`config.mk`:
```
export PLATFORM = ihp-sg13g2
export DESIGN_NAME = spi_master
export DESIGN_NICKNAME = d
export VERILOG_FILES = /design/src/rtl/spi_master.sv
export SDC_FILE = /design/constraint.sdc
export NUM_CORES = 1
export LEC_CHECK = 0
export BUFFER_PORTS_ARGS = -buffer_cell sg13g2_buf_2
export CORE_UTILIZATION = 40
export CTS_CLUSTER_DIAMETER = 200
export DETAILED_ROUTE_END_ITERATION = 7
export REMOVE_ABC_BUFFERS = 1
export SLEW_MARGIN = 15
export SYNTH_ARGS = -nofsm -noshare
export SYNTH_HDL_FRONTEND = slang
export SYNTH_SLANG_ARGS = --single-unit
```
`constraint.sdc`:
```
create_clock -name clk -period 1.8 [get_ports clk]
set_input_delay 0.09 -clock clk [delete_from_list [all_inputs] [get_ports clk]]
set_output_delay 0.09 -clock clk [all_outputs]
set_load 0.02 [all_outputs]
```
`src/rtl/spi_master.sv`:
```
// spi_master: mode-0 SPI initiator. Generates sclk and cs_n, shifts txData out
// MSB-first on mosi and assembles the returned word from miso.
//
// Control handshake: start is a request that is taken on any rising clk edge
// where busy==0 (the done cycle included); busy then stays high until the
// edge that raises done for exactly one cycle, at which point rxData holds the
// received word. start seen while busy==1 is dropped, never queued.
//
// Every output is a flop. The FSM state is kept in the signal 'state' so
// checkers can bind to it directly.
module spi_master #(
   parameter int WIDTH   = 8,
   parameter int CLK_DIV = 4
) (
   input  logic             clk,
   input  logic             rst_n,
   input  logic             start,
   input  logic [WIDTH-1:0] txData,
   input  logic             miso,
   output logic [WIDTH-1:0] rxData,
   output logic             busy,
   output logic             done,
   output logic             sclk,
   output logic             cs_n,
   output logic             mosi
);

   localparam int CW = (CLK_DIV > 1) ? $clog2(CLK_DIV) : 1;
   localparam int BW = (WIDTH > 1) ? $clog2(WIDTH) : 1;
   localparam logic [CW-1:0] HALF_LAST = CW'(CLK_DIV - 1);
   localparam logic [BW-1:0] BIT_LAST  = BW'(WIDTH - 1);

   typedef enum logic [2:0] {
      IDLE   = 3'd0,
      SETUP  = 3'd1,
      HIGH   = 3'd2,
      LOW    = 3'd3,
      FINISH = 3'd4
   } state_t;

   state_t state;
   state_t state_next;

   logic [CW-1:0]    half_cnt;
   logic [BW-1:0]    bit_cnt;
   logic [WIDTH-1:0] tx_shift;
   logic [WIDTH-1:0] tx_next;
   logic [WIDTH-1:0] rx_shift;
   logic             half_done;

   // One-cycle strobes telling the datapath which event happens on this edge.
   logic do_accept;
   logic do_rise;
   logic do_fall;
   logic do_shift;
   logic do_finish;

   assign half_done = (half_cnt == HALF_LAST);
   assign tx_next   = tx_shift << 1;

   // Next-state decode and event strobes; each non-idle state lasts one half-period.
   always_comb begin
      state_next = state;
      do_accept  = 1'b0;
      do_rise    = 1'b0;
      do_fall    = 1'b0;
      do_shift   = 1'b0;
      do_finish  = 1'b0;
      case (state)
         IDLE: begin
            if (start) begin
               do_accept  = 1'b1;
               state_next = SETUP;
            end
         end
         SETUP: begin
            if (half_done) begin
               do_rise    = 1'b1;
               state_next = HIGH;
            end
         end
         HIGH: begin
            if (half_done) begin
               do_fall = 1'b1;
               if (bit_cnt != BIT_LAST) begin
                  do_shift   = 1'b1;
                  state_next = LOW;
               end else begin
                  state_next = FINISH;
               end
            end
         end
         LOW: begin
            if (half_done) begin
               do_rise    = 1'b1;
               state_next = HIGH;
            end
         end
         FINISH: begin
            if (half_done) begin
               do_finish  = 1'b1;
               state_next = IDLE;
            end
         end
         default: state_next = IDLE;
      endcase
   end

   // State register.
   always_ff @(posedge clk or negedge rst_n) begin
      if (!rst_n) state <= IDLE;
      else        state <= state_next;
   end

   // Half-period counter: held at zero in IDLE so every phase starts fresh.
   always_ff @(posedge clk or negedge rst_n) begin
      if (!rst_n)                         half_cnt <= '0;
      else if (state == IDLE || half_done) half_cnt <= '0;
      else                                half_cnt <= half_cnt + CW'(1);
   end

   // Bit counter: number of falling sclk edges that advanced mosi so far.
   always_ff @(posedge clk or negedge rst_n) begin
      if (!rst_n)         bit_cnt <= '0;
      else if (do_accept) bit_cnt <= '0;
      else if (do_shift)  bit_cnt <= bit_cnt + BW'(1);
   end

   // Transmit path: mosi changes only at accept and on falling sclk, so it is
   // stable for a full half-period before each rising edge.
   always_ff @(posedge clk or negedge rst_n) begin
      if (!rst_n) begin
         tx_shift <= '0;
         mosi     <= 1'b0;
      end else if (do_accept) begin
         tx_shift <= txData;
         mosi     <= txData[WIDTH-1];
      end else if (do_shift) begin
         tx_shift <= tx_next;
         mosi     <= tx_next[WIDTH-1];
      end else if (do_finish) begin
         mosi     <= 1'b0;
      end
   end

   // Receive path: sample miso together with each rising sclk, shifting left
   // so the first sampled bit lands in the MSB.
   always_ff @(posedge clk or negedge rst_n) begin
      if (!rst_n)         rx_shift <= '0;
      else if (do_accept) rx_shift <= '0;
      else if (do_rise)   rx_shift <= (rx_shift << 1) | WIDTH'(miso);
   end

   // Pin and handshake outputs.
   always_ff @(posedge clk or negedge rst_n) begin
      if (!rst_n) begin
         sclk   <= 1'b0;
         cs_n   <= 1'b1;
         busy   <= 1'b0;
         done   <= 1'b0;
         rxData <= '0;
      end else begin
         done <= do_finish;
         if (do_rise)      sclk <= 1'b1;
         else if (do_fall) sclk <= 1'b0;
         if (do_accept) begin
            cs_n <= 1'b0;
            busy <= 1'b1;
         end else if (do_finish) begin
            cs_n   <= 1'b1;
            busy   <= 1'b0;
            rxData <= rx_shift;
         end
      end
   end

endmodule

```
==> results of run 1 <==
-- logic make-up (layout without fill, tap and decap cells) --
family / Yosys count / after routing
XOR/XNOR: 1 / 1
AND/OR/NAND/NOR: 46 / 46
buffers and inverters: 17 / 58
AO/OA/AOI/OAI: 34 / 34
multiplexers: 8 / 8
flip-flops: 36 / 36
-- area by class of cell --
type,count,area (um2),share of cell area
clock inverters,4,21.8,0.00690
flip-flops and latches,36,1760,0.559
repair buffers,34,290,0.0921
inverters,11,59.9,0.0190
clock buffers,9,131,0.0414
multi-input cells,89,887,0.281
-- registers in the layout, indices dropped and copies added (netlist names) --
signal,flops
rxData,8
done,1
half_cnt,2
cs_n,1
busy,1
state,3
rx_shift,8
tx_shift,7
bit_cnt,3
mosi,1
sclk,1
-- cells in the final DEF, fill, tap and decap left out --
cell	count
a21oi_1	14
nor2b_2	1
and2_1	1
buf_2	24
nand2_1	20
nand3_1	4
nand4_1	2
inv_1	15
a21o_1	2
buf_4	9
nor2b_1	1
xnor2_1	1
nor2_2	2
dfrbpq_1	36
nand3b_1	2
buf_1	10
mux2_2	1
o21ai_1	11
nor2_1	7
or2_2	2
mux2_1	7
a22oi_1	7
nand2b_1	1
and3_1	2
nor3_1	1
-- worst paths after layout --
path	slack [ps]	cells past startpoint	end	start
setup / recovery	660	4	rxData[1]	state[1]
hold / removal	30	3	tx_shift[0]	txData[0]
setup reg to reg	660	4	rxData[1]	state[1]
hold reg to reg	300	2	tx_shift[6]	tx_shift[6]
max in group asynchronous	1200	3	rxData[7]	rst_n
min in group asynchronous	90	1	half_cnt[0]	rst_n
-- layer usage --
| layer | global-route usage | wire [um] | vias to the layer above |
|---|---|---|---|
| Metal4 | 0 | 157 | 0 |
| Metal5 | 0 | 0 | - |
| Metal3 | 0.0684 | 1980 | 22 |
| Metal2 | 0.136 | 2460 | 515 |
| Metal1 | - | - | 590 |
-- power by group --
part / switching [mW] / internal, mW
clock network: 0.181 / 0.190
logic: 0.234 / 0.165
registers: 0.120 / 1.39
-- metrics by stage --
step	area (um2)	worst slack, ps	hold slack [ps]
after floorplan	2710	547	186
after global placement	3000	709	253
after detailed placement	3000	647	271
after CTS	3150	632	19.4
after global routing	3150	537	2.16
final	3150	661	29.3
-- tightest hold or removal path, cell delays in order --
cell     delay [ps]
buf_2            60
nand2_1          30
o21ai_1          40
==> flow_metrics.py, run 1 <==
metrics = {
    "critical_path": {
        "cp.required_ps": 1910,
        "crit_fanout": 8,
        "worst_path_dominant_cell_family": "simple AND/OR/NAND/NOR gates",
        "worst-endpoint-arrival_ps": 1250,
        "cp_slowest_cell": "nand4_1",
        "worst-path-buf-inv": 1,
        "endpoint_kind": "flop",
        "critPathMaxStageDelay_ps": 300,
        "worstSetupStartpointType": "flop",
        "critical_path_class": "flop to flop",
        "path_cells": "nor2b_2 > nand4_1 > buf_1 > mux2_2",
    },
    "layout": {
        "final_nets": 193,
        "area_growth_pct": 13.4,
        "final_cells": 183,
        "fill_cells": 386,
        "drive_above_1_share": 0.213,
        "antenna_cells": 0,
        "finish.utilization": 0.478,
    },
    "floorplan": {
        "rows": 21,
        "chipWidth_um": 118,
        "die_y_um": 118,
        "die_area_um2": 14000,
        "pin_count": 25,
        "initial_core_util": 0.422,
        "coreArea_um2": 6590,
        "tap_cells": 0,
    },
    "cts": {
        "clk_pin_slew_ps": 40,
        "cts_sinks": 36,
        "tritoncts": "built",
        "insertion_delay_ps": 220,
        "cts_root_buf": "buf_4",
        "numCtsBuffers": 9,
        "clockBufferDepth": 2,
        "htreeDepth": 3,
        "post_cts_resized": 0,
        "cts_hold_buf": 0,
        "cts_setup_buffers": 0,
    },
    "global_route": {
        "antenna_found_initial": 0,
        "grt_overflow": 0,
        "grtUsageTotal": 0.0489,
        "grt_pass1_vias": 1128,
        "grt_max_degree": 9,
        "grt_pass1_wl_um": 7260,
    },
    "synth": {
        "yosys-top-cells-count": "dfrbpq_1 (36), nand2_1 (20), a21oi_1 (14)",
        "ys_types": 26,
        "avgSynthCellArea_um2": 19.6,
        "synth_compound_area_frac": 0.118,
        "ys_seq_area_frac": 0.635,
        "synth_top_area_frac": 0.635,
        "ys.flop_type": "dfrbpq_1",
        "synth_comb_area_leader": "simple AND/OR/NAND/NOR gates",
        "synthTopCellsByArea": "dfrbpq_1 (63%), nand2_1 (5.2%), a21oi_1 (4.6%)",
        "synth-xor-area-share": 0.00522,
        "synth-warning-count": 1,
        "synth_most_common_cell": "dfrbpq_1",
        "ys_seq_elements": 36,
        "synth_top_area_cell": "dfrbpq_1",
        "syn_inst": 142,
        "synth-simple-area-share": 0.143,
        "synth.area.mux_share": 0.0529,
        "syn_area_um2": 2780,
    },
    "sta": {
        "layout_min_cycle_time_ps": 1140,
        "fmax_mhz": 878,
        "rsz0062_at_grt": "false",
        "drv_fanout": 0,
        "hold_violations": 0,
        "finalSetupViolCount": 0,
        "min_period_over_period": 0.633,
        "maxSlewHeadroom": 0.877,
        "worstMarginPinSlew_ps": 308,
        "clock_skew_ps": 2.61,
        "slew_violations": 0,
        "setup_tns_ps": 0,
    },
    "placed_design": {
        "place.gp.congestion": 0.504,
        "hpwl_um": 3470,
        "port_buffers": 24,
        "placedCellCount": 170,
    },
    "worst_hold_path": {
        "hold_path_class": "primary input to flop",
    },
    "detailed_routing": {
        "wirelength_um": 4590,
        "vias": 1127,
        "drt-vias-per-instance": 6.16,
        "route.detailed.wl_per_inst_um": 25.1,
        "post-route-drc-count": 0,
        "drt-pass1-iter-count": 4,
        "ant_nets": 0,
        "drt_iter0_drc": 48,
    },
    "power": {
        "power.density_nw_per_um2": 722,
        "leakagePower_nw": 230,
        "peakVddDrop_mv": 3.89,
        "p_total_mw": 2.28,
    },
    "outcome": {
        "status": "finished, final reports clean",
    },
    "job": {
        "cap_viol_max_count": 0,
    },
}
(Power assumes the default switching activity.)
==> run 2: changes to the inputs <==
- clock period: 1.8 -> 1.2 ns (I/O delays scaled with it)
==> run 2 against run 1 <==
  * Clock-buffer cell count unchanged
  * Design area up 0.75%
  * Combinational power up 49%
  * Largest cell class unchanged
  * Via count down 1.3%
==> flow_metrics.py, run 2 (synthesis gave the netlist of run 1 again) <==
metrics = {
    "outcome": {
        "status": "finished, final reports clean",
    },
    "sta": {
        "clock_skew_ps": 3.74,
        "setup_tns_ps": 0,
        "maxSlewHeadroom": 0.909,
        "layout_min_cycle_time_ps": 1030,
        "worstMarginPinSlew_ps": 228,
        "drv_fanout": 0,
        "slew_violations": 0,
        "finalSetupViolCount": 0,
        "worst_slack_ps": 168,
        "min_period_over_period": 0.860,
        "fmax_mhz": 969,
        "rsz0062_at_grt": "false",
        "whs_ps": 13.9,
        "hold_violations": 0,
    },
    "placed_design": {
        "hpwl_um": 3270,
        "pre_cts_slack_ps": 152,
        "placedCellCount": 171,
        "place_area_um2": 3010,
        "place.gp.congestion": 0.501,
        "port_buffers": 24,
    },
    "power": {
        "power.density_nw_per_um2": 1070,
        "leakagePower_nw": 228,
        "peakVddDrop_mv": 8.11,
        "p_total_mw": 3.40,
    },
    "floorplan": {
        "die_area_um2": 14000,
        "pin_count": 25,
        "initial_core_util": 0.422,
        "chipWidth_um": 118,
        "die_y_um": 118,
        "coreArea_um2": 6590,
        "tap_cells": 0,
        "rows": 21,
    },
    "job": {
        "cap_viol_max_count": 0,
    },
    "global_route": {
        "grt_pass1_wl_um": 7390,
        "antenna_found_initial": 0,
        "grt_pass1_vias": 1212,
        "grtUsageTotal": 0.0477,
        "grt_overflow": 0,
        "grt_max_degree": 9,
    },
    "critical_path": {
        "worstSetupStartpointType": "flop",
        "cp.required_ps": 1300,
        "worst-endpoint-arrival_ps": 1130,
        "crit_fanout": 8,
        "endpoint_kind": "flop",
        "critical_path_class": "flop to flop",
    },
    "layout": {
        "reg_top3": "rxData (8), rx_shift (8), tx_shift (7)",
        "antenna_cells": 0,
        "finish.utilization": 0.482,
        "layout_commonest_cell": "dfrbpq_1",
        "postLayoutCellArea_um2": 3180,
        "drive_above_1_share": 0.211,
        "area_growth_pct": 14.3,
        "layout_common_cells": "dfrbpq_1 (36), buf_2 (24), nand2_1 (20), inv_1 (15), a21oi_1 (14)",
        "final_nets": 195,
        "final_cells": 185,
    },
    "detailed_routing": {
        "route.detailed.wl_per_inst_um": 23.2,
        "drt-pass1-iter-count": 4,
        "drt_iter0_drc": 67,
        "post-route-drc-count": 0,
        "drt-vias-per-instance": 6.01,
        "ant_nets": 0,
        "wirelength_um": 4300,
        "vias": 1112,
    },
    "cts": {
        "insertion_delay_ps": 220,
        "clockBufferDepth": 2,
        "tritoncts": "built",
        "clk_pin_slew_ps": 40,
        "cts_root_buf": "buf_4",
        "numCtsBuffers": 9,
        "cts_setup_buffers": 0,
        "post_cts_resized": 0,
        "cts_sinks": 36,
        "htreeDepth": 3,
    },
    "worst_hold_path": {
        "hold_path_class": "primary input to flop",
    },
}
## run 2: worst paths after layout
path | endpoint | from | depth (start not counted) | slack, ps
max reg2reg | rxData[1] | state[2] | 4 | 170
max in group asynchronous | mosi | rst_n | 2 | 810
min | rx_shift[0] | miso | 3 | 10
min in group asynchronous | half_cnt[0] | rst_n | 1 | 90
min reg2reg | tx_shift[3] | tx_shift[3] | 2 | 310
max | rxData[1] | state[2] | 4 | 170
## run 2: timing repair
action                                 CTS  global route
setup endpoints to repair                0             0
hold buffers                             1             0
endpoints found under the hold margin    1             0
## run 2: layout make-up
class | count | area (um2)
flip-flops and latches | 36 | 1760
repair buffers | 36 | 314
fillers | 388 | 3410
clock inverters | 4 | 21.8
clock buffers | 9 | 131
inverters | 11 | 59.9
multi-input cells | 89 | 887
## run 2: per-layer routing
| metal | wire length, um | up-vias | GRT usage | share of wire |
|---|---|---|---|---|
| Metal1 | - | 597 | - | - |
| Metal4 | 31 | 0 | 0 | 0.0072 |
| Metal2 | 2330 | 510 | 0.121 | 0.54 |
| Metal5 | 0 | - | 0 | 0 |
| Metal3 | 1940 | 5 | 0.0758 | 0.45 |
## run 2: critical path, stage by stage, from the launching register on
cell and delay (ps):
dfrbpq_1 200, nor2b_2 120, nand4_1 190, buf_1 220, mux2_2 180
## run 2: power by group
group	internal [mW]	switching, mW	total, mW
logic	0.249	0.345	0.594
registers	2.08	0.173	2.25
clock network	0.284	0.266	0.550
==> run 3: changes to the inputs <==
- CORE_ASPECT_RATIO: unset -> 1.1
==> run 3 against run 2 <==
  * Sequential share of layout area is 0.28 points lower
  * Critical path depth is 1 higher
  * Worst hold slack better by 32 ps
  * Cell count is 0.54% higher
  * Clock skew hardly changed
  * Power is 0.32% higher
  * Non-clock buffer count is 1 higher
  * Flip-flop and latch count stayed put
  * Maximum frequency is 2.9% lower
  * Clock power hardly changed
  * Design area is 0.51% higher
==> flow_metrics.py, run 3 (synthesis gave the netlist of run 1 again) <==
metrics = {
    "layout": {
        "drive_above_1_share": 0.210,
        "final_cells": 186,
        "layout_common_cells": "dfrbpq_1 (36), buf_2 (24), nand2_1 (20), inv_1 (15), a21oi_1 (14)",
        "reg_top3": "rxData (8), rx_shift (8), tx_shift (7)",
        "antenna_cells": 0,
        "finish.utilization": 0.485,
        "layout_commonest_cell": "dfrbpq_1",
        "postLayoutCellArea_um2": 3190,
        "area_growth_pct": 14.9,
        "final_nets": 196,
    },
    "sta": {
        "maxSlewHeadroom": 0.912,
        "slew_violations": 0,
        "finalSetupViolCount": 0,
        "layout_min_cycle_time_ps": 1060,
        "fmax_mhz": 941,
        "hold_violations": 0,
        "whs_ps": 45.8,
        "worstMarginPinSlew_ps": 221,
        "min_period_over_period": 0.885,
        "rsz0062_at_grt": "false",
        "drv_fanout": 0,
        "setup_tns_ps": 0,
        "clock_skew_ps": 3.58,
    },
    "global_route": {
        "grt_pass1_vias": 1167,
        "grt_pass1_wl_um": 7320,
        "grtUsageTotal": 0.0481,
        "antenna_found_initial": 0,
        "grt_overflow": 0,
        "grt_max_degree": 9,
    },
    "floorplan": {
        "coreArea_um2": 6590,
        "initial_core_util": 0.422,
        "tap_cells": 0,
        "die_y_um": 122,
        "die_area_um2": 14000,
        "chipWidth_um": 114,
        "rows": 22,
        "pin_count": 25,
    },
    "critical_path": {
        "worst-path-buf-inv": 1,
        "path_cells": "nand3_1 > or2_2 > buf_1 > nand2_1 > a21oi_1",
        "r2r-start": "half_cnt[0]",
        "cp_slowest_cell": "dfrbpq_1",
        "endpoint_kind": "flop",
        "timing.rr.end": "rx_shift[6]",
        "critical_path_class": "flop to flop",
        "cp.required_ps": 1300,
        "r2r_slack_ps": 140,
        "crit_fanout": 8,
        "worstSetupStartpointType": "flop",
        "critPathMaxStageDelay_ps": 260,
        "worst-r2r-cell-count": 5,
        "worst_path_dominant_cell_family": "simple AND/OR/NAND/NOR gates",
        "worst-endpoint-arrival_ps": 1160,
    },
    "placed_design": {
        "port_buffers": 24,
        "placedCellCount": 171,
        "hpwl_um": 3420,
        "place.gp.congestion": 0.506,
        "place_area_um2": 3010,
    },
    "outcome": {
        "status": "finished, final reports clean",
    },
    "cts": {
        "insertion_delay_ps": 220,
        "cts_setup_buffers": 0,
        "cts_sinks": 36,
        "clk_pin_slew_ps": 40,
        "post_cts_resized": 0,
        "clockBufferDepth": 2,
        "tritoncts": "built",
        "cts_root_buf": "buf_4",
        "numCtsBuffers": 9,
        "htreeDepth": 3,
    },
    "detailed_routing": {
        "drt-pass1-iter-count": 4,
        "dr_wl_metal3_um": 1900,
        "vias": 1134,
        "route.layer.metal2.wl_um": 2440,
        "drt-vias-per-instance": 6.10,
        "ant_nets": 0,
        "wl_metal4_um": 49,
        "post-route-drc-count": 0,
        "route.detailed.wl_per_inst_um": 23.6,
        "wirelength_um": 4390,
        "drt_iter0_drc": 99,
    },
    "power": {
        "leakagePower_nw": 227,
        "power.density_nw_per_um2": 1070,
        "peakVddDrop_mv": 5.21,
    },
    "worst_hold_path": {
        "whs_endpoint": "tx_shift[3]",
        "hold_start": "txData[3]",
        "hold_path_class": "primary input to flop",
        "holdPathStages": 3,
    },
    "job": {
        "cap_viol_max_count": 0,
    },
}
-- run 3: final cells by class --
cell class,instances,area (um2)
multi-input combinational,89,887
clock buffer,9,131
inverter,11,59.9
sequential,36,1760
timing repair buffer,37,330
fill,389,3390
clock inverter,4,21.8
-- run 3: per-stage QoR --
step	power (mW)	setup WS [ps]
2_1_floorplan	2.64	-52.6
3_3_place_gp	2.83	206
3_5_place_dp	2.87	177
4_1_cts	3.43	148
5_1_grt	3.60	36.0
6_report	3.41	137
-- run 3: per-layer routing --
layer,share of wire,vias up,track usage
Metal1,-,600,-
Metal3,0.43,20,0.0744
Metal5,0,-,0
Metal2,0.56,514,0.122
Metal4,0.011,0,0
-- run 3: worst max-delay path by stage --
stage	endpoint	start	depth (start not counted)
after floorplan	rxData[1]	state[2]	3
after global placement	rx_shift[7]	half_cnt[0]	5
after detailed placement	rxData[1]	state[2]	4
after CTS	rx_shift[6]	half_cnt[0]	5
after global routing	rx_shift[6]	half_cnt[0]	5
final	rx_shift[6]	half_cnt[0]	5
-- run 3: worst register-to-register path, delay by kind of cell (launching register included) --
| family | cells | stage delay [ps] |
|---|---|---|
| and+or+nand+nor | 3 | 470 |
| buffers and inverters | 1 | 140 |
| AOI/OAI and AO/OA | 1 | 70 |
| DFF | 1 | 260 |
-- run 3: power breakdown --
group          internal, mW  switching (mW)  total [mW]
Clock                 0.284           0.267       0.551
Sequential             2.08           0.177        2.25
Combinational         0.251           0.349       0.600
-- run 3: repair_timing --
item                                   in CTS  in global routing
hold buffers                                1                  1
setup endpoints to repair                   0                  0
endpoints found under the hold margin       1                  1
